--- src/rtl/mips_ctrl_pkg.sv ---
// Shared encodings for the MIPS run/step/halt sequencer.
// Command opcodes, controller state enum and default counter width.
package mips_ctrl_pkg;

  localparam int CNT_W_DEF = 16;

  typedef enum logic [1:0] {
    OP_RUN_N    = 2'd0,
    OP_STEP     = 2'd1,
    OP_RUN_FREE = 2'd2,
    OP_RSVD     = 2'd3
  } op_e;

  typedef enum logic [2:0] {
    ST_IDLE     = 3'd0,
    ST_RUN_N    = 3'd1,
    ST_RUN_FREE = 3'd2,
    ST_STEP     = 3'd3,
    ST_BREAK    = 3'd4
  } state_e;

endpackage

--- src/rtl/mips_run_ctrl.sv ---
// Run/step/halt sequencer gating the datapath cycle-enable; cpu_en is combinational, done/bp_hit registered.
// Commands are taken only in IDLE or BREAK (cmd_ready); halt_req overrides commands and breakpoints.
module mips_run_ctrl
  import mips_ctrl_pkg::*;
#(
  parameter int CNT_W  = CNT_W_DEF,
  parameter int ADDR_W = 32
) (
  input  logic              clk,
  input  logic              rst_n,
  input  logic              cmd_valid,
  output logic              cmd_ready,
  input  logic [1:0]        cmd_op,
  input  logic [CNT_W-1:0]  cmd_count,
  input  logic              halt_req,
  input  logic              bp_en,
  input  logic [ADDR_W-1:0] bp_addr,
  input  logic [ADDR_W-1:0] pc,
  output logic              cpu_en,
  output logic              busy,
  output logic              halted_bp,
  output logic              done,
  output logic              bp_hit,
  output logic [CNT_W-1:0]  cycle_count
);

  state_e           state, state_nxt;
  logic [CNT_W-1:0] remaining;
  logic             bp_skip;
  logic             bp_match;
  logic             done_nxt, bp_hit_nxt;
  logic             load_rem, set_skip;

  assign cmd_ready = (state == ST_IDLE) || (state == ST_BREAK);
  assign busy      = (state == ST_RUN_N) || (state == ST_RUN_FREE) || (state == ST_STEP);
  assign halted_bp = (state == ST_BREAK);
  assign bp_match  = bp_en && (pc == bp_addr) && !bp_skip;
  // STEP deliberately ignores the breakpoint so a debugger can single-step off it.
  assign cpu_en    = busy && !halt_req && !(bp_match && (state != ST_STEP));

  always_comb begin
    state_nxt  = state;
    done_nxt   = 1'b0;
    bp_hit_nxt = 1'b0;
    load_rem   = 1'b0;
    set_skip   = 1'b0;
    case (state)
      ST_IDLE, ST_BREAK: begin
        if (halt_req) begin
          state_nxt = ST_IDLE;
        end else if (cmd_valid) begin
          set_skip = (state == ST_BREAK);
          case (op_e'(cmd_op))
            OP_RUN_N: begin
              if (cmd_count == '0) begin
                done_nxt = 1'b1;
              end else begin
                state_nxt = ST_RUN_N;
                load_rem  = 1'b1;
              end
            end
            OP_STEP:     state_nxt = ST_STEP;
            OP_RUN_FREE: state_nxt = ST_RUN_FREE;
            default:     ;
          endcase
        end
      end
      ST_RUN_N, ST_RUN_FREE: begin
        if (cpu_en) begin
          if ((state == ST_RUN_N) && (remaining == CNT_W'(1))) begin
            state_nxt = ST_IDLE;
            done_nxt  = 1'b1;
          end
        end else if (halt_req) begin
          state_nxt = ST_IDLE;
          done_nxt  = 1'b1;
        end else begin
          state_nxt  = ST_BREAK;
          bp_hit_nxt = 1'b1;
        end
      end
      ST_STEP: begin
        if (cpu_en || halt_req) begin
          state_nxt = ST_IDLE;
          done_nxt  = 1'b1;
        end
      end
      default: state_nxt = ST_IDLE;
    endcase
  end

  always_ff @(posedge clk or negedge rst_n) begin
    if (!rst_n) begin
      state       <= ST_IDLE;
      remaining   <= '0;
      bp_skip     <= 1'b0;
      cycle_count <= '0;
      done        <= 1'b0;
      bp_hit      <= 1'b0;
    end else begin
      state  <= state_nxt;
      done   <= done_nxt;
      bp_hit <= bp_hit_nxt;
      if (load_rem) begin
        remaining <= cmd_count;
      end else if (cpu_en && (state == ST_RUN_N)) begin
        remaining <= remaining - CNT_W'(1);
      end
      if (cpu_en) begin
        cycle_count <= cycle_count + CNT_W'(1);
        bp_skip     <= 1'b0;
      end else if (set_skip) begin
        bp_skip <= 1'b1;
      end
    end
  end

endmodule

--- config.mk ---
export PLATFORM = asap7
export DESIGN_NAME = mips_run_ctrl
export DESIGN_NICKNAME = d
export VERILOG_FILES = /design/src/rtl/mips_ctrl_pkg.sv /design/src/rtl/mips_run_ctrl.sv
export SDC_FILE = /design/constraint.sdc
export NUM_CORES = 1
export LEC_CHECK = 0
export ABC_AREA = 1
export BUFFER_PORTS_ARGS = -buffer_cell BUFx2_ASAP7_75t_R
export CORE_MARGIN = 1
export CORE_UTILIZATION = 51
export CORNER = WC
export DETAILED_ROUTE_END_ITERATION = 7
export GPL_TIMING_DRIVEN = 1
export PLACE_DENSITY = 0.8
export SLEW_MARGIN = 0
export SYNTH_ARGS = -nofsm -noshare
export SYNTH_HDL_FRONTEND = slang
export SYNTH_SLANG_ARGS = --single-unit
--- constraint.sdc ---
# times in ps, capacitances in fF
create_clock -name clk -period 520 [get_ports clk]
set_input_delay 78 -clock clk [delete_from_list [all_inputs] [get_ports clk]]
set_output_delay 78 -clock clk [all_outputs]
set_load 2 [all_outputs]
# ---- Word level (Yosys, flattened, before mapping)
# Cells that the tools add are included.
dict set report word_totals {
  input_bits 87
  out_inout_bits 22
  register_bits 38
}
dict set report op_classes {
  eq_ne 14
  mux 33
  n_reduce_logical 22
  n_addsub 2
}
# cell count
set ops {}
lappend ops {{32-bit equality test} 1}
lappend ops {{16-bit 2-to-1 mux} 2}
lappend ops {{1-bit 2-to-1 mux} 21}
lappend ops {{3-bit 2-to-1 mux} 7}
lappend ops {{3-bit case mux with 3 select lines} 2}
lappend ops {{16-bit by 1-bit adder with 16-bit output, second input constant} 1}
lappend ops {{16-bit by 1-bit equality test with 1-bit output, second input constant} 1}
lappend ops {{16-bit zero test} 1}
lappend ops {{16-bit by 1-bit subtractor with 16-bit output, second input constant} 1}
lappend ops {{1-bit logical AND} 7}
lappend ops {{3-bit by 2-bit equality test with 1-bit output, second input constant} 2}
lappend ops {{3-bit != test, second input constant} 2}
lappend ops {{5-bit by 2-bit != test with 1-bit output, second input constant} 1}
lappend ops {{5-bit AND reduction} 1}
lappend ops {{1-bit logical OR} 4}
lappend ops {{4-bit != test, second input constant} 1}
lappend ops {{2-bit nonzero test} 2}
lappend ops {{2-bit OR reduction} 2}
lappend ops {{3-bit by 1-bit equality test with 1-bit output, second input constant} 1}
lappend ops {{3-bit equality test, second input constant} 1}
lappend ops {{1-bit zero test} 3}
lappend ops {{3-bit zero test} 1}
lappend ops {{3-bit by 2-bit != test with 1-bit output, second input constant} 1}
lappend ops {{1-bit case mux with 3 select lines} 1}
lappend ops {{4 further kinds} 4}

# ---- Logic depth before layout (Yosys ltp)
# Gate-level depths: netlist of run 1.
dict set report logic_depth {
  ltp_word 9
  ltp_mapped 13
  mapped_depth_nobuf 12
}

# ---- Worst setup path before layout of run 1
# No wires, ideal clock.
dict set report synth_path {
  kind {register to register}
  from {reg state[2]}
  to {reg remaining[10]}
  period_less_slack_ps 504.6
  path_slack_ps 15.4
  setup_ps 35.6
  path_buffers 1
  stages_incl_launch_ff 11
  t_arrival_ps 469.0
  cell_sequence {DFFASRHQNx1 > INVx3 > OR3x1 > NAND3x1 > INVx2 > NAND3x1 > OAI21x1 > OAI21x1 > BUFx12f > NAND2x2 > NAND2x2}
}
dict set report synth_via {
  elab_chain_len 7
  elab_cells_between_ends 17
  cone_classes {eq/ne (5); mux (2); reduce/logical (10)}
}
# item line
set synth_lines {}
lappend synth_lines {{start: declaration} mips_run_ctrl.sv:27} ;# state_e state, state_nxt;
lappend synth_lines {{start signal: assignment} mips_run_ctrl.sv:101} ;# state <= state_nxt;
lappend synth_lines {{3-bit by 1-bit equality test with 1-bit output or 3-bit by 2-bit equality test with 1-bit output (tied branches)} {mips_run_ctrl.sv:35, mips_run_ctrl.sv:106}}
lappend synth_lines {{1-bit logical OR (2 in a row)} mips_run_ctrl.sv:35} ;# assign busy = (state == ST_RUN_N) || (state == ST_RUN_FREE) || (state == ST_STEP);
lappend synth_lines {{1-bit logical AND (2 in a row)} mips_run_ctrl.sv:39} ;# assign cpu_en = busy && !halt_req && !(bp_match && (state != ST_STEP));
lappend synth_lines {{1-bit logical AND} mips_run_ctrl.sv:106} ;# end else if (cpu_en && (state == ST_RUN_N)) begin
lappend synth_lines {{2-bit nonzero test (no source line)} -}
lappend synth_lines {{end signal: assignment} mips_run_ctrl.sv:105} ;# remaining <= cmd_count;
lappend synth_lines {{end signal: assignment} mips_run_ctrl.sv:107} ;# remaining <= remaining - CNT_W'(1);
lappend synth_lines {{end: declaration} mips_run_ctrl.sv:28} ;# logic [CNT_W-1:0] remaining;
# Parallel ways exist; a longest one is shown, timed or not.
# A chain may end at the register's enable or synchronous reset.

# ---- Worst setup path after layout of run 1
dict set report layout_path {
  from {reg state[2]}
  to {out cpu_en}
}
dict set report layout_via {
  elab_chain_len 5
  elab_cells_between_ends 10
  cone_classes {eq/ne (4); reduce/logical (6)}
}
# item line
set layout_lines {}
lappend layout_lines {{3-bit by 1-bit equality test with 1-bit output or 3-bit by 2-bit equality test with 1-bit output (tied branches)} mips_run_ctrl.sv:35}
lappend layout_lines {{1-bit logical OR (2 in a row)} mips_run_ctrl.sv:35}
lappend layout_lines {{1-bit logical AND} mips_run_ctrl.sv:39}
lappend layout_lines {{1-bit logical AND *} mips_run_ctrl.sv:39}
lappend layout_lines {{end: declaration} mips_run_ctrl.sv:19} ;# output logic cpu_en,
# Every way passes the cells marked *; elsewhere a longest branch is shown, timed or not.

==> results.cfg, run 1 <==
[global_routing]
grt_overflow = 0
m3_usage = 0.207
globalRoute.busiestLayer = M2
grt_usage = 0.0989
grt_max_degree = 32
grt_pass1_vias = 4829
grt_use_m4 = 0.0366
grt_pass1_wl_um = 2170
groute.layer.m2.usage = 0.209

[min_path]
hp-class = in2reg

[cts]
cts_tree = done
clock_latency_ps = 82
clock-root-buffer = BUFx4_ASAP7_75t_R
cts_sinks = 38
cts_made_buffers = 5
cts_buffer_depth = 2
h-tree-depth = 2
cts.clk_slew.worst_paths_ps = 36

[finish]
mostFrequentLayoutCell = BUFx2_ASAP7_75t_R
utilization = 0.636
share_of_layout_cells_above_drive_strength_1 = 0.316
finalNetCount = 794
fillCellCount = 654
flow.area_growth_from_synthesis_pct = 21.7
layout.cells.most_common_list = BUFx2_ASAP7_75t_R, INVx1_ASAP7_75t_R, NAND2x1_ASAP7_75t_R
antenna-diode-count = 0
fin_cells = 788
fin_area_um2 = 75.2

[drt]
wire_length_per_cell_after_detailed_routing_um = 1.70
routed_wirelength_um = 1340
avgViaCountPerCell = 6.38
drt_first_pass_iters = 4
detailroute.via_count = 5030
antenna_violating_nets_left = 0
detail_route.iter0.violations = 39
drc = 0

[timing]
final.period_utilization = 0.971
timing.final.hold_violations = 0
timing.clock.skew_ps = 5.10
clock.fmax_ghz = 1.98
timing.final.ws_setup_ps = 15.0
report.final.setup_viol = 0
timing_worst_slew_pin_value_ps = 211
finalHoldWorstSlack_ps = 23.6
max-slew-margin-rel = 0.342
timing.final.max_slew_violations = 0
period_minus_slack_ps = 505
setup_tns_ps = 0

[placed_design]
placedCellCount = 771
gp_congestion = 0.579
post-dp-hpwl_um = 1150
standard_cell_area_after_detailed_placement_um2 = 73.6
pre_cts_slack_ps = 39.0
port_buffers = 108

[critical_path]
critical_path.reg2reg.startpoint = state[2]
crit_type = reg2out
critical_path.endpoint_type = output pin
ff2ff_path_depth = 11
startpoint_type = flop
crit_path_max_fanout = 4
crit_start = state[2]
setup.reg_to_reg.worst_slack_ps = 28
worst_r2r_endpoint = remaining[1]
crit_required_ps = 442
endpoint_of_the_worst_setup_timing_path = cpu_en
worst-endpoint-arrival_ps = 427

[floorplanning]
fp.dieArea_um2 = 169
die_y_um = 13.0
core_region_area_um2 = 118
die-width_um = 13.0
i_o_pin_cnt = 109
std_cell_rows = 40
initial_utilization = 0.522

[status]
status = complete, no violations

[flow_run]
maxCapViolations = 0

[synthesis]
seq_area_frac_synth = 0.233
syn_area_per_cell_um2 = 0.113
netlist_area_um2 = 61.8
netlist-cell-type-count = 33
synth_cells = 545
synth-seq-cells = 38
yosys_warnings = 1

[power_and_ir_drop]
totalPowerFinal_mw = 0.459
ir_drop_uv = 4470
leakagePower_nw = 739
power_density_nw_per_um2 = 6100
[per-layer routing]
metal | vias up | wire [µm]
M7 | - | 0
M6 | 0 | 0
M5 | 0 | 51
M4 | 49 | 170
M3 | 322 | 678
M2 | 2644 | 443
M1 | 2015 | -
[cell usage after synthesis, drive strengths merged]
master,instances,share of area
AND4,9,0.015
OR2,2,0.0028
AND2,20,0.028
OR3,3,0.0042
OAI21,21,0.040
NAND3,7,0.018
XOR2,21,0.054
DFFASRHQN,38,0.23
XNOR2,12,0.032
AOI221,1,0.0033
AND3,26,0.037
INV,111,0.081
OAI22,11,0.026
NOR2,52,0.074
AO21,24,0.034
AOI22,16,0.038
AND5,3,0.0057
AOI21,11,0.021
AO22,3,0.0064
NAND2,121,0.19
BUF,8,0.014
OA21,9,0.015
OR4,11,0.018
NOR3,4,0.010
TIEHI,1,0.00071
[where the power goes]
group / internal (mW) / switching (mW)
clock network: 0.0257 / 0.0234
logic: 0.134 / 0.158
registers: 0.0933 / 0.0240
[critical path, cell delays in order, from the launching register on]
cell                     delay (ps)
DFFASRHQNx1_ASAP7_75t_R         103
INVx3_ASAP7_75t_R                23
OR3x1_ASAP7_75t_R                61
NAND3x1_ASAP7_75t_R              40
NOR3x1_ASAP7_75t_R               27
AOI21x1_ASAP7_75t_R              29
BUFx6f_ASAP7_75t_R               32
BUFx2_ASAP7_75t_R                29
[registers in the layout (all words and copies together) (netlist names)]
name         count
bp_hit           1
cycle_count     16
done             1
remaining       16
state            3
bp_skip          1
[layout make-up]
type,instances,area (µm²),area share
Clock inverter,1,0.0875,0.00116
Tap cell,80,2.33,0.0310
Clock buffer,7,0.889,0.0118
Sequential cell,38,14.4,0.191
Inverter,111,4.99,0.0663
Tie cell,38,1.66,0.0221
Timing Repair Buffer,126,9.35,0.124
Multi-Input combinational cell,387,41.5,0.552
[cells by family (layout without fill, tap and decap cells)]
logic type	count (synthesis)	in the layout	share of synthesized area
compound gates	96	96	0.183
xor+xnor	33	33	0.0861
buf+inv	119	245	0.0946
flops	38	38	0.233
other cells	1	38	0.000707
simple gates	258	258	0.403
[worst min-delay path by stage]
stage               startpoint              end  slack, ps  depth (start not counted)
4_1_cts               halt_req             done         25                          3
2_1_floorplan            rst_n           bp_hit         50                          0
5_1_grt               halt_req             done         22                          3
3_3_place_gp   cycle_count[12]  cycle_count[12]         87                          1
3_5_place_dp   cycle_count[12]  cycle_count[12]         88                          1
6_report              halt_req             done         24                          3
[repair_timing]
action                     CTS  global route
hold buffers                 0             0
cloned                       1             0
pin swaps                    2             4
setup buffers                6             2
setup endpoints to repair    1             1
gates resized for setup      0             0
Power figures use the tool's default switching activity.
==> inputs of run 2 (changes only) <==
Settings changed: ABC_AREA 1 to not set, CORE_UTILIZATION 51 to 48, GPL_ROUTABILITY_DRIVEN set to 0, PLACE_DENSITY 0.8 to 0.79.
==> run 2 against run 1 <==
Effect of this change: count of clock-buffer cells in the layout down 1; core utilization down 1.1 points; first-iteration DRC count up 28%; die area down 17%; final cell count down 26%; total power down 53%; critical path type unchanged; largest cell class unchanged.
==> results.cfg, run 2 <==
[cts]
clock_latency_ps = 82
cts_sinks = 38
cts.clk_slew.worst_paths_ps = 63
clock-root-buffer = BUFx2_ASAP7_75t_R
cts_tree = done
cts_buffer_depth = 2
h-tree-depth = 2
cts_made_buffers = 5

[drt]
wl_m2_um = 357
detailroute.via_count = 3955
wl_m4_um = 127
avgViaCountPerCell = 6.80
detail_route.iter0.violations = 50
wl_m3_um = 540
drc = 0
antenna_violating_nets_left = 0
highest-signal-layer = M5
drt_first_pass_iters = 4
routed_wirelength_um = 1080
wire_length_per_cell_after_detailed_routing_um = 1.86

[synthesis]
seq_area_frac_synth = 0.311
syn_area_per_cell_um2 = 0.133
ys_top_cells_by_count = INVx1_ASAP7_75t_R, DFFASRHQNx1_ASAP7_75t_R, XNOR2x2_ASAP7_75t_R, AO21x1_ASAP7_75t_R, OR4x1_ASAP7_75t_R
synth-seq-cells = 38
synth_top_cell_by_area = DFFASRHQNx1_ASAP7_75t_R
prevailing_post_synth_register_cell = DFFASRHQNx1_ASAP7_75t_R
synth_cells = 349
netlist_area_um2 = 46.3
async_set_reset_flop_share_out_of_synthesis = 1.00
yosysTopAreaCellShare = 0.311
cell_with_the_most_instances_after_synthesis = INVx1_ASAP7_75t_R
yosys_warnings = 1
netlist-cell-type-count = 43
synthTopCellsByArea = DFFASRHQNx1_ASAP7_75t_R, XNOR2x2_ASAP7_75t_R, INVx1_ASAP7_75t_R, XOR2x2_ASAP7_75t_R, OR4x1_ASAP7_75t_R

[timing]
timing_worst_slew_pin_value_ps = 260
timing.final.hold_violations = 0
period_minus_slack_ps = 513
setup_tns_ps = 0
timing.clock.skew_ps = 10.1
final.period_utilization = 0.987
finalHoldWorstSlack_ps = 20.0
report.final.setup_viol = 0
rsz_0062_raised_after_global_routing = true
timing.final.max_slew_violations = 0
clock.fmax_ghz = 1.95
max-slew-margin-rel = 0.188

[critical_path]
crit_path_max_fanout = 2
worst-endpoint-arrival_ps = 435
endpoint_of_the_worst_setup_timing_path = cpu_en
crit_type = reg2out
setup.reg_to_reg.worst_slack_ps = 7
critical_path.endpoint_type = output pin
startpoint_type = flop
worst_r2r_endpoint = cycle_count[15]
crit_required_ps = 442
ff2ff_path_depth = 9
critical_path.reg2reg.startpoint = state[2]
crit_start = state[2]

[finish]
fin_area_um2 = 59.4
finalNetCount = 596
fillCellCount = 532
share_of_layout_cells_above_drive_strength_1 = 0.435
flow.area_growth_from_synthesis_pct = 28.2
layout.cells.most_common_list = BUFx2_ASAP7_75t_R, INVx1_ASAP7_75t_R, DFFASRHQNx1_ASAP7_75t_R, TIEHIx1_ASAP7_75t_R, XNOR2x2_ASAP7_75t_R
mostFrequentLayoutCell = BUFx2_ASAP7_75t_R
utilization = 0.625
largestRegisters = cycle_count: 16 flops, remaining: 16 flops, state: 3 flops
antenna-diode-count = 0

[power_and_ir_drop]
totalPowerFinal_mw = 0.217
leakagePower_nw = 628
ir_drop_uv = 1430
power_density_nw_per_um2 = 3650

[floorplanning]
std_cell_rows = 36
die-width_um = 11.8
core_region_area_um2 = 95.0
initial_utilization = 0.488
fp.dieArea_um2 = 140
die_y_um = 11.8
i_o_pin_cnt = 109

[placed_design]
post-dp-hpwl_um = 908
standard_cell_area_after_detailed_placement_um2 = 58.0
port_buffers = 108

[flow_run]
maxCapViolations = 0

[global_routing]
grt_usage = 0.0972
grt_overflow = 0
grt_max_degree = 39
grt_pass1_vias = 4011
grt_pass1_wl_um = 1780

[status]
status = complete, no violations

[min_path]
worstHoldPathCells = 3
hp-class = in2reg
-- run 2: report_power, final --
part / internal (mW) / total [mW] / switching (mW)
Clock: 0.0160 / 0.0406 / 0.0246
Sequential: 0.0678 / 0.0787 / 0.0109
Combinational: 0.0526 / 0.0973 / 0.0441
Total: 0.136 / 0.217 / 0.0796
-- run 2: worst min path at each step --
stage	start	to	slack, ps
after floorplan	rst_n	bp_hit	50
after global placement	bp_skip	bp_skip	112
after detailed placement	bp_skip	bp_skip	114
after CTS	cmd_count[7]	remaining[7]	17
after global routing	cmd_count[7]	remaining[7]	15
final	cmd_count[7]	remaining[7]	20
-- run 2: layout make-up --
type	count	area [µm²]	share of cell area
tie cells	38	1.66	0.0280
repair buffers	132	9.94	0.167
clock buffers	6	0.569	0.00958
clock inverters	2	0.190	0.00319
well taps	72	2.10	0.0354
inverters	60	2.68	0.0452
multi-input cells	234	27.8	0.469
flip-flops and latches	38	14.4	0.243
-- run 2: repair_timing --
action / in CTS / in global routing
setup endpoints to repair: 1 / 4
pin swaps: 3 / 3
gates cloned: 0 / 0
setup buffers: 6 / 0
hold buffers: 0 / 0
gates resized for setup: 2 / 2
-- run 2: logic make-up after synthesis --
family                    share of synthesized area
and+or+nand+nor                               0.259
AOI/OAI and AO/OA                             0.196
xor gates and xnor gates                      0.144
DFF                                           0.311
buffers and inverters                        0.0887
other                                      0.000944
-- run 2: worst max-delay path, stage by stage (launching register included) --
cell	delay, ps
DFFASRHQNx1_ASAP7_75t_R	114
INVx2_ASAP7_75t_R	22
OA31x2_ASAP7_75t_R	39
AND5x1_ASAP7_75t_R	53
AND4x1_ASAP7_75t_R	43
AO21x2_ASAP7_75t_R	40
INVx4_ASAP7_75t_R	14
BUFx6f_ASAP7_75t_R	26
-- run 2: stage by stage --
stage,instances,worst slack (ps)
CTS,582,4.89
floorplan,386,30.6
detailed placement,568,-1.30
finish,582,6.55
global route,582,-4.49
global placement,568,7.89
-- run 2: layer usage --
metal / global-route usage / up-vias
M1: - / 1505
M2: 0.207 / 2080
M3: 0.206 / 304
M4: 0.0311 / 66
M5: 0.0298 / 0
M6: 0 / 0
M7: 0 / -
==> inputs of run 3 (changes only) <==
==> constraint.sdc (replaced) <==
# times in ps, capacitances in fF
create_clock -name clk -period 520 [get_ports clk]
set_input_delay 156 -clock clk [delete_from_list [all_inputs] [get_ports clk]]
set_output_delay 156 -clock clk [all_outputs]
set_load 2 [all_outputs]
==> run 3 against run 2 <==
Effect of this change: clock power is 6.4% higher; highest routed layer unchanged; clock skew is 2.0 ps lower; total power is 2.6% higher; count of clock-buffer cells in the layout is 1 higher; sequential power is 0.5% higher; core utilization is 1.9 points higher; wire length is 0.65% higher; first-iteration DRC count is 110% higher; critical endpoint unchanged; non-clock buffer count is 22 higher; via count is 1.3% higher; global-route usage is 0.090 points lower; the flow now finishes with violations (setup timing); flip-flop and latch count stayed put.
==> results.cfg, run 3 (same netlist as run 2, synthesis figures left out) <==
[drt]
avgViaCountPerCell = 6.63
detailroute.via_count = 4005
routed_wirelength_um = 1090
drt_first_pass_iters = 4
wl_m3_um = 526
wire_length_per_cell_after_detailed_routing_um = 1.80
antenna_violating_nets_left = 0
wl_m2_um = 356
detail_route.iter0.violations = 106
drc = 0
highest-signal-layer = M5
wl_m4_um = 126

[global_routing]
grt_pass1_vias = 4025
grt_pass1_wl_um = 1750
grt_max_degree = 39
grt_usage = 0.0963
grt_overflow = 0

[flow_run]
maxCapViolations = 0

[placed_design]
standard_cell_area_after_detailed_placement_um2 = 60.0
placedCellCount = 594
port_buffers = 108
pre_cts_slack_ps = -82.5
post-dp-hpwl_um = 920

[finish]
fin_cells = 604
antenna-diode-count = 0
largestRegisters = cycle_count: 16 flops, remaining: 16 flops, state: 3 flops
finalNetCount = 618
fin_area_um2 = 61.2
layout.cells.most_common_list = BUFx2_ASAP7_75t_R, INVx1_ASAP7_75t_R, DFFASRHQNx1_ASAP7_75t_R, TIEHIx1_ASAP7_75t_R, XNOR2x2_ASAP7_75t_R
flow.area_growth_from_synthesis_pct = 32.0
share_of_layout_cells_above_drive_strength_1 = 0.461
mostFrequentLayoutCell = BUFx2_ASAP7_75t_R

[timing]
timing.clock.skew_ps = 8.06
rsz_0062_raised_after_global_routing = true
timing.final.ws_setup_ps = -69.3
clock.fmax_ghz = 1.70
timing.final.max_slew_violations = 0
final.period_utilization = 1.13
max-slew-margin-rel = 0.193
timing_worst_slew_pin_value_ps = 258
timing.final.hold_violations = 0
period_minus_slack_ps = 589
report.final.setup_viol = 2

[critical_path]
worst_r2r_endpoint = state[2]
crit_slowest_cell = AND5x1_ASAP7_75t_R
critical_path.top_delay_family = simple AND/OR/NAND/NOR gates
ff2ff_path_depth = 8
cp_num_cells = 8
worst-endpoint-arrival_ps = 433
crit_path_max_fanout = 2
critical_path.cell_chain = BUFx6f > XNOR2x2 > OA31x2 > AND5x1 > AND4x1 > AO21x2 > INVx4 > BUFx6f
crit_start = bp_addr[30]
startpoint_type = input port
setup.reg_to_reg.worst_slack_ps = 14
worst_path_max_stage_delay_ps = 53
crit_type = in2out
timing.critical_path.mode_cell = BUFx6f_ASAP7_75t_R
crit_required_ps = 364
critical_path.endpoint_type = output pin
critical_path.reg2reg.startpoint = state[1]
timing.critical_path.buf_inv = 3

[floorplanning]
std_cell_rows = 36
fp.dieArea_um2 = 140
die_y_um = 11.8
core_region_area_um2 = 95.0
i_o_pin_cnt = 109
die-width_um = 11.8
initial_utilization = 0.488

[cts]
cts_tree = done
cts_buffer_depth = 2
clock_latency_ps = 81
h-tree-depth = 2
clock-root-buffer = BUFx2_ASAP7_75t_R
cts_hold_buffers = 0
cts.clk_slew.worst_paths_ps = 57
cts_sinks = 38
cts_made_buffers = 5

[power_and_ir_drop]
power_density_nw_per_um2 = 3630
leakagePower_nw = 656
ir_drop_uv = 1930

[status]
status = finished with violations
failed_checks = setup timing

[min_path]
holdPathEnd = remaining[7]
min-delay-start = cmd_count[7]
worstHoldPathCells = 3
hp-class = in2reg
==> run 3: changes by cell type in the layout (fill, tap and decap cells not counted) <==
cell                 previous run  this run
AND2x4_ASAP7_75t_R              2         1
BUFx3_ASAP7_75t_R               2         4
INVx5_ASAP7_75t_R               1         0
AND2x2_ASAP7_75t_R              7         8
BUFx8_ASAP7_75t_R               0         1
NAND2x2_ASAP7_75t_R             1         2
BUFx6f_ASAP7_75t_R              4         5
BUFx2_ASAP7_75t_R             131       150
NAND2x1_ASAP7_75t_R            12        11
==> run 3: how the worst max path moves through the flow <==
stage          endpoint  slack [ps]
6_report         cpu_en         -69
3_3_place_gp     cpu_en         -82
5_1_grt          cpu_en         -91
4_1_cts          cpu_en         -69
2_1_floorplan    cpu_en         -40
3_5_place_dp     cpu_en         -83
==> run 3: power breakdown <==
part	switching, mW	total, mW	internal, mW
Sequential	0.0112	0.0791	0.0678
Clock	0.0233	0.0432	0.0199
Combinational	0.0446	0.0999	0.0548
Total	0.0791	0.222	0.142
==> run 3: what timing repair did <==
item / in CTS / in global routing
pin swaps: 2 / 0
setup buffers: 2 / 0
endpoints found under the setup margin: 2 / 4
gates resized for setup: 9 / 0
==> run 3: area by class of cell <==
cell class / count / area [µm²]
Fill cell: 490 / 33.8
Multi-Input combinational cell: 234 / 27.8
Sequential cell: 38 / 14.4
Timing Repair Buffer: 154 / 11.6
Inverter: 60 / 2.68
Tap cell: 72 / 2.10
Tie cell: 38 / 1.66
Clock buffer: 7 / 0.744
Clock inverter: 1 / 0.0875
==> run 3: metrics by stage <==
step | hold slack, ps | util | power [mW] | setup TNS [ps]
3_5_place_dp | 114 | 0.631 | 0.179 | -2040
5_1_grt | 92.7 | 0.644 | 0.230 | -115
6_report | 98.6 | 0.644 | 0.222 | -70.2
3_3_place_gp | 111 | 0.631 | 0.177 | -1954
2_1_floorplan | 104 | - | 0.148 | -301
4_1_cts | 97.2 | 0.644 | 0.222 | -69.5
==> run 3: per-layer routing <==
metal,track usage,vias up
M5,0.0440,0
M7,0,-
M4,0.0247,75
M3,0.194,327
M6,0,0
M1,-,1548
M2,0.209,2055
==> run 3: tightest hold or removal path, delay by kind of cell <==
kind                   cells  cell delay, ps
AOI/OAI and AO/OA          2              30
buffers and inverters      1              27
